File: src/rtl/mem_arbiter.sv
// Two-to-one round-robin arbiter between I-cache, D-cache and one memory port.
// Keeps a write-back and the refill read that follows it together on the port.
module mem_arbiter #(
    parameter int unsigned ADDR_W = 28,
    parameter int unsigned DATA_W = 128
) (
    input  logic              clk,
    input  logic              proc_reset_n,
    // I-cache side
    input  logic              i_mem_read,
    input  logic              i_mem_write,
    input  logic [ADDR_W-1:0] i_mem_addr,
    input  logic [DATA_W-1:0] i_mem_wdata,
    output logic [DATA_W-1:0] i_mem_rdata,
    output logic              i_mem_ready,
    // D-cache side
    input  logic              d_mem_read,
    input  logic              d_mem_write,
    input  logic [ADDR_W-1:0] d_mem_addr,
    input  logic [DATA_W-1:0] d_mem_wdata,
    output logic [DATA_W-1:0] d_mem_rdata,
    output logic              d_mem_ready,
    // memory side
    output logic              mem_read,
    output logic              mem_write,
    output logic [ADDR_W-1:0] mem_addr,
    output logic [DATA_W-1:0] mem_wdata,
    input  logic [DATA_W-1:0] mem_rdata,
    input  logic              mem_ready,
    output logic              mem_owner
);

    typedef enum logic [0:0] {
        S_IDLE = 1'b0,
        S_BUSY = 1'b1
    } state_t;

    state_t            r_state;
    state_t            w_state_nxt;
    logic              r_mem_read;
    logic              r_mem_write;
    logic [ADDR_W-1:0] r_mem_addr;
    logic [DATA_W-1:0] r_mem_wdata;
    logic              r_owner;
    logic              r_last_owner;
    logic              r_sticky;

    logic              w_mem_read_nxt;
    logic              w_mem_write_nxt;
    logic [ADDR_W-1:0] w_mem_addr_nxt;
    logic [DATA_W-1:0] w_mem_wdata_nxt;
    logic              w_owner_nxt;
    logic              w_last_owner_nxt;
    logic              w_sticky_nxt;

    logic              w_i_req;
    logic              w_d_req;
    logic              w_grant_d;
    logic              w_busy_done;

    assign w_i_req     = i_mem_read | i_mem_write;
    assign w_d_req     = d_mem_read | d_mem_write;
    assign w_busy_done = (r_state == S_BUSY) && mem_ready;

    // Tie-break: sticky re-grants the last owner so its refill follows its write-back.
    always_comb begin
        w_grant_d = w_d_req;
        if (w_i_req && w_d_req) begin
            w_grant_d = r_sticky ? r_last_owner : ~r_last_owner;
        end
    end

    always_ff @(posedge clk) begin
        if (!proc_reset_n) begin
            r_state      <= S_IDLE;
            r_mem_read   <= 1'b0;
            r_mem_write  <= 1'b0;
            r_mem_addr   <= '0;
            r_mem_wdata  <= '0;
            r_owner      <= 1'b0;
            r_last_owner <= 1'b0;
            r_sticky     <= 1'b0;
        end else begin
            r_state      <= w_state_nxt;
            r_mem_read   <= w_mem_read_nxt;
            r_mem_write  <= w_mem_write_nxt;
            r_mem_addr   <= w_mem_addr_nxt;
            r_mem_wdata  <= w_mem_wdata_nxt;
            r_owner      <= w_owner_nxt;
            r_last_owner <= w_last_owner_nxt;
            r_sticky     <= w_sticky_nxt;
        end
    end

    always_comb begin
        w_state_nxt      = r_state;
        w_mem_read_nxt   = r_mem_read;
        w_mem_write_nxt  = r_mem_write;
        w_mem_addr_nxt   = r_mem_addr;
        w_mem_wdata_nxt  = r_mem_wdata;
        w_owner_nxt      = r_owner;
        w_last_owner_nxt = r_last_owner;
        w_sticky_nxt     = r_sticky;

        case (r_state)
            S_IDLE: begin
                if (w_i_req || w_d_req) begin
                    w_state_nxt  = S_BUSY;
                    w_owner_nxt  = w_grant_d;
                    w_sticky_nxt = 1'b0;
                    // A simultaneous read and write on one port issues only the write.
                    if (w_grant_d) begin
                        w_mem_write_nxt = d_mem_write;
                        w_mem_read_nxt  = d_mem_read & ~d_mem_write;
                        w_mem_addr_nxt  = d_mem_addr;
                        w_mem_wdata_nxt = d_mem_wdata;
                    end else begin
                        w_mem_write_nxt = i_mem_write;
                        w_mem_read_nxt  = i_mem_read & ~i_mem_write;
                        w_mem_addr_nxt  = i_mem_addr;
                        w_mem_wdata_nxt = i_mem_wdata;
                    end
                end
            end
            S_BUSY: begin
                if (mem_ready) begin
                    w_state_nxt      = S_IDLE;
                    w_mem_read_nxt   = 1'b0;
                    w_mem_write_nxt  = 1'b0;
                    w_last_owner_nxt = r_owner;
                    w_sticky_nxt     = r_mem_write;
                end
            end
            default: begin
                w_state_nxt = S_IDLE;
            end
        endcase
    end

    // Completion goes straight back to the owner; suppressed while reset is asserted.
    assign i_mem_ready = proc_reset_n & w_busy_done & ~r_owner;
    assign d_mem_ready = proc_reset_n & w_busy_done & r_owner;

    assign i_mem_rdata = mem_rdata;
    assign d_mem_rdata = mem_rdata;

    assign mem_read  = r_mem_read;
    assign mem_write = r_mem_write;
    assign mem_addr  = r_mem_addr;
    assign mem_wdata = r_mem_wdata;
    assign mem_owner = r_owner;

endmodule

File: config.mk
export PLATFORM = asap7
export DESIGN_NAME = mem_arbiter
export DESIGN_NICKNAME = d
export VERILOG_FILES = /design/src/rtl/mem_arbiter.sv
export SDC_FILE = /design/constraint.sdc
export NUM_CORES = 1
export LEC_CHECK = 0
export BUFFER_PORTS_ARGS = -buffer_cell BUFx2_ASAP7_75t_R
export CAP_MARGIN = 10
export CORE_AREA = 1.5 1.5 27.8 28
export CORNER = WC
export CTS_CLUSTER_DIAMETER = 5
export DETAILED_ROUTE_END_ITERATION = 7
export DIE_AREA = 0 0 29.3 29.5
export PLACE_DENSITY_LB_ADDON = 0.08
export SLEW_MARGIN = 30
export SYNTH_ARGS = -nofsm -noshare
export SYNTH_HDL_FRONTEND = slang
export SYNTH_SLANG_ARGS = --single-unit
File: constraint.sdc
# times in ps, capacitances in fF
create_clock -name clk -period 616 [get_ports clk]
set_input_delay 123.2 -clock clk [delete_from_list [all_inputs] [get_ports clk]]
set_output_delay 123.2 -clock clk [all_outputs]
set_load 5 [all_outputs]
# Word level (Yosys, flattened, before mapping)
# Index checks and enable logic that the tools add are counted.
# totals
reg_bits,162
inputBits,447
output_inout_bits,417
ram_bits,0
romBits,0
latch_bits,0
wordCells,45
mem_count,0
# classes
n_addsub,0
n_bitwise,12
n_lt_le_gt_ge,0
eq_ne,2
shifts,0
mux,17
n_div,0
n_reduce_logical,6
multipliers,0
# op_table
operator,n
128-bit two-way mux,1
28-bit two-way mux,1
1-bit two-way mux,11
1-bit one-hot mux with 2 select lines,4
2-bit AND reduction,3
1-bit AND,5
1-bit inverter,5
"2-bit != test, second input constant",2
1-bit logical AND,2
1-bit OR,2
1-bit logical OR,1

# Logic depth before layout (Yosys ltp)
# Gate-level depths: netlist of run 1.
# depth
word_depth,6
ltp_mapped,6

# Worst setup path before layout of run 1
# OpenSTA, ideal clock, no wires.
# synth_path
path_type,input -> register
from,input port i_mem_read
to,register r_mem_wdata[100] (netlist: mem_wdata[100])
path_stages,6
arrival_time_ps,403.9
setup_time_ps,29.1
n_path_buf,2
required_ps,586.9
setup_slack_ps,183.0
cell_sequence,OR4x1 NAND2x2 BUFx6f BUFx3 OR3x1 AND3x2
# synth_via
elab_chain_len,4
word_cells_on_any_way,6
# synth_rtl
element,line,source
from (decl),10,"input logic i_mem_read,"
1-bit OR *,61,assign w_i_req = i_mem_read | i_mem_write;
1-bit logical AND,68,if (w_i_req && w_d_req) begin
1-bit two-way mux,68,
128-bit two-way mux,112,if (w_grant_d) begin
to (signal assigned),88,r_mem_wdata <= w_mem_wdata_nxt;
to (decl),43,logic [DATA_W-1:0] r_mem_wdata;
# Every way passes the cells marked *; elsewhere a longest branch is shown, timed or not.
# A chain may end at the register's enable or synchronous reset.

# Final worst setup path of run 1
# layout_path
from,register r_state
to,output port d_mem_ready
# layout_via
elab_chain_len,3
# layout_rtl
element,line,source
from (decl),38,state_t r_state;
from (signal assigned),84,r_state <= w_state_nxt;
1-bit logical AND,63,assign w_busy_done = (r_state == S_BUSY) && mem_ready;
1-bit AND (2 in a row),142,assign d_mem_ready = proc_reset_n & w_busy_done & r_owner;
to (decl),22,"output logic d_mem_ready,"
# No other way between the ends.

==> results.sh, run 1 <==
export IMPL_wl_m4_um=1020
export IMPL_setup_worst_path_start="r_state"
export IMPL_path_max_fanout=5
export IMPL_drt_iter0_markers=199
export IMPL_postRouteAntennaNets=0
export IMPL_multi_input_area_um2=62.2
export IMPL_rr_worst_depth=6
export IMPL_cp_slowest_cell="DFFHQNx1"
export IMPL_powerDensity_nw_per_um2=5070
export IMPL_yosysSeqAreaShare=0.324
export IMPL_crit_chain="INVx1 > AND4x1 > BUFx2"
export IMPL_setup_violations=0
export IMPL_num_vias=12000
export IMPL_dp_cells=1743
export IMPL_cts_sinks=162
export IMPL_min_period_ps=498
export IMPL_grt_total_usage=0.0780
export IMPL_crit_type="flop to primary output"
export IMPL_wl_m2_um=2150
export IMPL_clockBufferDepth=2
export IMPL_rows=97
export IMPL_dpl_cell_area_um2=163
export IMPL_wl_m3_um=1990
export IMPL_final_nets=1969
export IMPL_cts_setup_buffers=0
export IMPL_grt_pass1_vias=11100
export IMPL_r2r_setup_slack_ps=142
export IMPL_path_buf_inv=2
export IMPL_postLayoutCellArea_um2=172
export IMPL_r2r_end="mem_wdata[41]"
export IMPL_hold_path_class="primary input to flop"
export IMPL_n_antenna_cell=0
export IMPL_critical_path_top_delay_family="flip-flops"
export IMPL_die_h_um=29.5
export IMPL_seq_area_um2=47.2
export IMPL_cts_tree="done"
export IMPL_dieWidth_um=29.3
export IMPL_cts_buffers=17
export IMPL_yosysWarnings=1
export IMPL_crit_cells=3
export IMPL_fin_worst_skew_ps=8.45
export IMPL_clockRootBuffer="BUFx8"
export IMPL_wire_per_inst_um=3.30
export IMPL_postSynthCellCount=1342
export IMPL_startpoint_type="flop"
export IMPL_hold_viol=0
export IMPL_power_leakage_nw=2080
export IMPL_outcome="completed"
export IMPL_gp_congestion=0.553
export IMPL_fin_hold_ws_ps=65.6
export IMPL_cts_resized=0
export IMPL_slew_limit_headroom=0.428
export IMPL_port_buffers=479
export IMPL_grt_ovfl_total=0
export IMPL_rsz0062_at_grt="false"
export IMPL_initial_core_util=0.212
export IMPL_synth_common_cells="333 x BUFx2, 313 x OR3x1, 163 x INVx1, 162 x DFFHQNx1, 159 x OA21x2"
export IMPL_fillers=3303
export IMPL_core_um2=687
export IMPL_drt_vias_per_instance=6.77
export IMPL_syn_area_per_cell_um2=0.109
export IMPL_worstSkewPairLatency_ps=118
export IMPL_drt_total_wl_um=5880
export IMPL_grt_pass1_wl_um=7930
export IMPL_area_growth_pct=17.9
export IMPL_cp_arrival_ps=375
export IMPL_critPathCapture="d_mem_ready"
export IMPL_htreeDepth=4
export IMPL_synth_area_um2=146
export IMPL_holdBufCountCts=0
export IMPL_drc_errors=0
export IMPL_synth_cell_types=25
export IMPL_tns_ps=0
export IMPL_worst_slew_pin_slew_ps=183
export IMPL_synth_ff_type="DFFHQNx1"
export IMPL_max_freq_ghz=2.01
export IMPL_synth_seq_cells=162
export IMPL_worst_r2r_startpoint="r_last_owner"
export IMPL_hpwl_um=4480
export IMPL_yosys_area_top_type="DFFHQNx1"
export IMPL_synthArstFlopShare=0
export IMPL_final_layout_size_suffix_gt1_frac=0.566
export IMPL_max_cap_violations=0
export IMPL_peakVddDrop_v=0.00212
export IMPL_critPathRequiredTime_ps=493
export IMPL_synthesis_nets=1789
export IMPL_dieArea_um2=864
export IMPL_clkSlewWorstSetupHoldPaths_ps=21
export IMPL_synthTopCellsByArea="DFFHQNx1 32%, OR3x1 19%, BUFx2 17%"
export IMPL_pin_count=864
export IMPL_slew_viol_final=0
export IMPL_cpPeakStageDelay_ps=105
export IMPL_synth_top_area_share=0.324
export IMPL_period_share=0.808
export IMPL_fin_util=0.250
export IMPL_stdcell_count=1778
export IMPL_grt_max_degree=66
export IMPL_endpoint_kind="primary output"
export IMPL_first_pass_iters=4
export IMPL_synth_most_common_cell="BUFx2"
## metrics by stage
stage	total power, mW	setup slack (ps)
after global routing	0.902	102
after global placement	0.566	80.2
final	0.870	118
after CTS	0.882	110
after floorplan	0.549	183
after detailed placement	0.564	76.4
## routing by layer
metal	vias to the layer above	GRT usage	share of wire
M1	4528	-	-
M2	5945	0.154	0.37
M3	891	0.113	0.34
M4	522	0.0719	0.17
M5	145	0.0477	0.11
M6	4	0.0128	0.017
M7	-	0	0
## power breakdown
part / total, mW / internal [mW] / switching (mW)
combinational: 0.267 / 0.123 / 0.142
clock: 0.315 / 0.194 / 0.121
sequential: 0.288 / 0.281 / 0.00695
total: 0.870 / 0.598 / 0.270
## state kept, by name, summed over array words and instances (netlist names)
register      cells
mem_addr         28
mem_owner         1
mem_read          1
mem_wdata       128
mem_write         1
r_last_owner      1
r_state           1
r_sticky          1
## final cells by class
cell class,count,area share
inverter,163,0.0415
sequential,162,0.275
clock buffer,23,0.0397
multi-input combinational,654,0.362
timing repair buffer,524,0.233
tap,243,0.0412
clock inverter,9,0.00806
## kinds of logic after synthesis
kind of cell,count (synthesis),share of synthesized area
compound gates,169,0.119
xor+xnor,2,0.00220
buf+inv,526,0.249
flops,162,0.324
simple gates,483,0.305
## worst min path at each step
| stage | startpoint | to | cells after the start |
|---|---|---|---|
| 6_report | d_mem_write | mem_read | 3 |
| 4_1_cts | d_mem_write | mem_read | 3 |
| 2_1_floorplan | r_sticky | r_sticky | 3 |
| 5_1_grt | d_mem_write | mem_read | 3 |
| 3_3_place_gp | mem_read | mem_read | 3 |
| 3_5_place_dp | mem_read | mem_read | 3 |
## placed cells by master (no fill, tap or decap), types with 2 or more instances in the layout
master / synthesis / layout
BUFx2: 333 / 490
OR3x1: 313 / 313
INVx1: 163 / 163
DFFHQNx1: 162 / 162
OA21x2: 159 / 159
AND3x2: 146 / 146
BUFx16f: 0 / 17
BUFx6f: 2 / 15
AND3x1: 14 / 14
BUFx3: 14 / 12
BUFx5: 0 / 6
AND4x1: 3 / 3
NAND2x1: 3 / 3
OA211x2: 3 / 3
AO21x1: 3 / 3
INVx5: 0 / 3
INVx3: 0 / 2
BUFx10: 0 / 2
BUFx24: 0 / 2
BUFx4f: 2 / 2
CKINVDCx6p67: 0 / 2
INVx6: 0 / 2
## worst min-delay path, delay by kind of cell
kind | cells | cell delay [ps]
AO/OA/AOI/OAI | 2 | 51
buffers and inverters | 1 | 29
(Power assumes the default switching activity.)
==> run 2: changes to the inputs <==
CORE_AREA = 1.5 1.5 27.9 28.1   (was 1.5 1.5 27.8 28)
DIE_AREA = 0 0 29.4 29.6   (was 0 0 29.3 29.5)
clock period = 460 ps   (was 616 ps; I/O delays follow)
==> results.sh, run 2 (synthesis gave the netlist of run 1 again) <==
export IMPL_clockBufferDepth=2
export IMPL_combPwrFrac=0.310
export IMPL_worst_slew_pin_slew_ps=176
export IMPL_crit_type="flop to flop"
export IMPL_grt_max_degree=65
export IMPL_n_antenna_cell=0
export IMPL_grt_ovfl_total=0
export IMPL_worstSkewPairLatency_ps=117
export IMPL_final_cell_mix="497 x BUFx2, 313 x OR3x1, 162 x INVx1, 162 x DFFHQNx1, 159 x OA21x2"
export IMPL_clkPwrFrac=0.357
export IMPL_max_cap_violations=0
export IMPL_fin_util=0.248
export IMPL_cts_sinks=162
export IMPL_num_vias=12200
export IMPL_total_power_mw=1.16
export IMPL_drt_vias_per_instance=6.84
export IMPL_largest_reg_flops=128
export IMPL_seqPwrFrac=0.333
export IMPL_clockRootBuffer="BUFx8"
export IMPL_final_common_cell="BUFx2"
export IMPL_first_pass_iters=4
export IMPL_powerDensity_nw_per_um2=6700
export IMPL_power_leakage_nw=2090
export IMPL_postLayoutCellArea_um2=173
export IMPL_dieWidth_um=29.4
export IMPL_wire_per_inst_um=3.24
export IMPL_max_freq_ghz=2.35
export IMPL_cts_buffers=17
export IMPL_stdcell_count=1790
export IMPL_dp_cells=1758
export IMPL_drt_total_wl_um=5810
export IMPL_tns_ps=0
export IMPL_core_um2=697
export IMPL_p_int_uw=792
export IMPL_outcome="completed"
export IMPL_htreeDepth=4
export IMPL_final_nets=1979
export IMPL_initial_core_util=0.209
export IMPL_startpoint_type="flop"
export IMPL_grt_total_usage=0.0770
export IMPL_final_layout_size_suffix_gt1_frac=0.569
export IMPL_hold_path_class="primary input to flop"
export IMPL_grt_pass1_wl_um=7900
export IMPL_rsz0062_at_grt="false"
export IMPL_endpoint_kind="flop"
export IMPL_port_buffers=479
export IMPL_drt_iter0_markers=209
export IMPL_peakVddDrop_v=0.00268
export IMPL_critPathRequiredTime_ps=555
export IMPL_pin_count=864
export IMPL_gp_congestion=0.544
export IMPL_setup_violations=0
export IMPL_fin_worst_skew_ps=7.28
export IMPL_hpwl_um=4490
export IMPL_p_switching_uw=363
export IMPL_swShare=0.314
export IMPL_drc_errors=0
export IMPL_path_max_fanout=47
export IMPL_cts_tree="done"
export IMPL_period_share=0.924
export IMPL_hold_viol=0
export IMPL_min_period_ps=425
export IMPL_clkSlewWorstSetupHoldPaths_ps=22
export IMPL_postRouteAntennaNets=0
export IMPL_slew_viol_final=0
export IMPL_cp_arrival_ps=520
export IMPL_holdBufCountCts=0
export IMPL_rows=98
export IMPL_area_growth_pct=18.5
export IMPL_dieArea_um2=870
export IMPL_die_h_um=29.6
export IMPL_grt_pass1_vias=11400
export IMPL_slew_limit_headroom=0.449
export IMPL_dpl_cell_area_um2=164
[run 2: power by group through the flow]
stage | clock network [mW] | logic [mW] | registers (mW)
final | 0.413 | 0.358 | 0.385
after detailed placement | 0 | 0.363 | 0.395
after floorplan | 0 | 0.340 | 0.394
after global placement | 0 | 0.365 | 0.395
after global routing | 0.436 | 0.378 | 0.387
after CTS | 0.424 | 0.364 | 0.386
[run 2: final cells by class]
| type | instances | area [µm²] |
|---|---|---|
| Tap cell | 246 | 7.17 |
| Sequential cell | 162 | 47.2 |
| Timing Repair Buffer | 534 | 40.8 |
| Fill cell | 3338 | 525 |
| Clock buffer | 21 | 6.50 |
| Multi-Input combinational cell | 654 | 62.2 |
| Inverter | 163 | 7.14 |
| Clock inverter | 10 | 1.65 |
[run 2: stage by stage]
step,setup WS (ps),hold slack (ps)
3_3_place_gp,11.8,116
2_1_floorplan,58.2,130
4_1_cts,5.50,27.0
6_report,35.0,36.7
3_5_place_dp,9.70,116
5_1_grt,14.7,26.0
[run 2: final timing paths]
| check | from | to | slack (ps) | cells past startpoint |
|---|---|---|---|---|
| setup / recovery | r_last_owner | mem_wdata[38] | 35 | 5 |
| hold / removal | i_mem_wdata[103] | mem_wdata[103] | 37 | 3 |
| setup reg to reg | r_last_owner | mem_wdata[38] | 35 | 5 |
| hold reg to reg | mem_read | mem_read | 116 | 3 |
[run 2: worst max-delay path: stages, from the launching register on]
cell	delay, ps
DFFHQNx1	96
XNOR2x2	71
OAI22x1	44
BUFx6f	58
OR3x1	52
AND3x2	40
[run 2: layer usage]
layer,GRT usage,up-vias,wire [µm]
M1,-,4547,-
M7,0,-,0
M2,0.154,6132,2080
M6,0.0113,0,83
M3,0.118,888,2090
M4,0.0655,507,967
M5,0.0439,161,583
[run 2: what timing repair did]
| action | CTS | global route |
|---|---|---|
| setup buffers | 0 | 1 |
| endpoints found under the hold margin | 0 | 0 |
| setup endpoints to repair | 2 | 2 |
| gates resized for setup | 1 | 0 |
==> run 3: changes to the inputs <==
BUFFER_PORTS_ARGS = -buffer_cell BUFx4_ASAP7_75t_R   (was -buffer_cell BUFx2_ASAP7_75t_R)
==> results.sh, run 3 (synthesis gave the netlist of run 1 again) <==
export IMPL_grt_max_degree=39
export IMPL_hold_end="mem_addr[5]"
export IMPL_final_cell_mix="478 x BUFx4, 313 x OR3x1, 163 x INVx1, 162 x DFFHQNx1, 159 x OA21x2"
export IMPL_min_period_ps=432
export IMPL_endpoint_kind="primary output"
export IMPL_cts_buffers=17
export IMPL_final_common_cell="BUFx4"
export IMPL_drt_total_wl_um=5910
export IMPL_cpPeakStageDelay_ps=82
export IMPL_wl_m4_um=1050
export IMPL_dieArea_um2=870
export IMPL_hold_viol=0
export IMPL_wl_m3_um=1980
export IMPL_crit_type="flop to primary output"
export IMPL_postRouteAntennaNets=0
export IMPL_rr_worst_depth=6
export IMPL_worst_r2r_startpoint="r_last_owner"
export IMPL_critical_path_top_delay_family="buffers and inverters"
export IMPL_num_vias=12300
export IMPL_die_h_um=29.6
export IMPL_pin_count=864
export IMPL_worstSkewPairLatency_ps=118
export IMPL_clkSlewWorstSetupHoldPaths_ps=21
export IMPL_slew_viol_final=0
export IMPL_r2r_end="mem_addr[16]"
export IMPL_initial_core_util=0.209
export IMPL_cp_arrival_ps=340
export IMPL_first_pass_iters=4
export IMPL_total_power_mw=1.23
export IMPL_worst_slew_pin_slew_ps=126
export IMPL_outcome="completed"
export IMPL_fin_ws_ps=28.1
export IMPL_clockBufferDepth=2
export IMPL_final_nets=1997
export IMPL_port_buffers=479
export IMPL_r2r_setup_slack_ps=45
export IMPL_drc_errors=0
export IMPL_grt_ovfl_total=0
export IMPL_clockRootBuffer="BUFx8"
export IMPL_fillers=3296
export IMPL_startpoint_type="flop"
export IMPL_final_layout_size_suffix_gt1_frac=0.574
export IMPL_wl_m2_um=2130
export IMPL_power_leakage_nw=2570
export IMPL_largest_reg_flops=128
export IMPL_n_antenna_cell=0
export IMPL_gp_congestion=0.547
export IMPL_crit_chain="INVx1 > AND4x1 > BUFx4"
export IMPL_htreeDepth=4
export IMPL_grt_pass1_vias=11400
export IMPL_dp_cells=1776
export IMPL_hold_path_class="primary input to flop"
export IMPL_wire_per_inst_um=3.27
export IMPL_core_um2=697
export IMPL_path_buf_inv=2
export IMPL_hpwl_um=4650
export IMPL_setup_violations=0
export IMPL_rsz0062_at_grt="false"
export IMPL_fin_worst_skew_ps=7.60
export IMPL_tns_ps=0
export IMPL_path_max_fanout=5
export IMPL_grt_pass1_wl_um=8090
export IMPL_area_growth_pct=30.3
export IMPL_max_freq_ghz=2.32
export IMPL_slew_limit_headroom=0.606
export IMPL_stdcell_count=1809
export IMPL_rows=98
export IMPL_fin_hold_ws_ps=47.5
export IMPL_cts_sinks=162
export IMPL_cts_tree="done"
export IMPL_whs_path_depth=3
export IMPL_max_cap_violations=0
export IMPL_peakVddDrop_v=0.00280
export IMPL_cts_resized=0
export IMPL_powerDensity_nw_per_um2=6480
export IMPL_dieWidth_um=29.4
export IMPL_preCtsSetupSlack_ps=6.81
export IMPL_critPathRequiredTime_ps=368
export IMPL_period_share=0.939
export IMPL_min_from="i_mem_addr[5]"
export IMPL_drt_iter0_markers=201
export IMPL_cp_slowest_cell="DFFHQNx1"
export IMPL_drt_vias_per_instance=6.77
export IMPL_grt_total_usage=0.0790
==> run 3: cell types whose count changed in the layout (fill, tap and decap cells not counted), moves of 2 or more <==
| cell | before | now |
|---|---|---|
| BUFx4 | 0 | 478 |
| BUFx2 | 497 | 21 |
| BUFx6f | 19 | 40 |
| BUFx3 | 12 | 7 |
| BUFx5 | 6 | 8 |
| INVx3 | 3 | 1 |
==> run 3: where the power goes <==
group	switching [mW]	internal, mW	total (mW)
clock network	0.162	0.273	0.435
logic	0.193	0.215	0.410
registers	0.00914	0.376	0.385
total	0.364	0.864	1.23
==> run 3: final cells by class <==
cell class | instances | area [µm²] | share of cell area
multi-input combinational | 654 | 62.2 | 0.327
sequential | 162 | 47.2 | 0.249
timing repair buffer | 552 | 57.5 | 0.303
tap | 246 | 7.17 | 0.0378
inverter | 163 | 7.13 | 0.0375
clock inverter | 8 | 1.50 | 0.00791
clock buffer | 24 | 7.17 | 0.0378
==> run 3: per-stage QoR <==
stage | instance area, µm² | util
finish | 190 | 0.272
global route | 190 | 0.272
CTS | 190 | 0.272
detailed placement | 181 | 0.260
global placement | 181 | 0.260
floorplan | 146 | -
==> run 3: worst reg2reg max path, stage by stage (launching register included) <==
cell,delay (ps)
DFFHQNx1,95
XNOR2x2,70
OAI22x1,41
BUFx6f,51
BUFx6f,45
OR3x1,50
AND3x2,40
==> run 3: what timing repair did <==
item,4_1_cts,5_1_grt
hold buffers,0,0
setup endpoints to repair,2,0
setup buffers,1,0
==> run 3: worst max-delay path by stage <==
stage	startpoint	end	slack, ps	cells past startpoint
final	r_state	d_mem_ready	28	3
after global routing	r_state	d_mem_ready	9	3
after CTS	mem_owner	d_mem_ready	18	3
after floorplan	i_mem_read	mem_wdata[100]	58	6
after global placement	i_mem_read	mem_wdata[91]	7	7
after detailed placement	i_mem_read	mem_wdata[14]	7	6
==> run 3: layer usage <==
| metal | global-route usage | vias up | share of wire |
|---|---|---|---|
| M1 | - | 4584 | - |
| M4 | 0.0741 | 516 | 0.18 |
| M7 | 0 | - | 0 |
| M2 | 0.158 | 6191 | 0.36 |
| M3 | 0.112 | 806 | 0.33 |
| M5 | 0.0503 | 152 | 0.11 |
| M6 | 0.0113 | 4 | 0.014 |
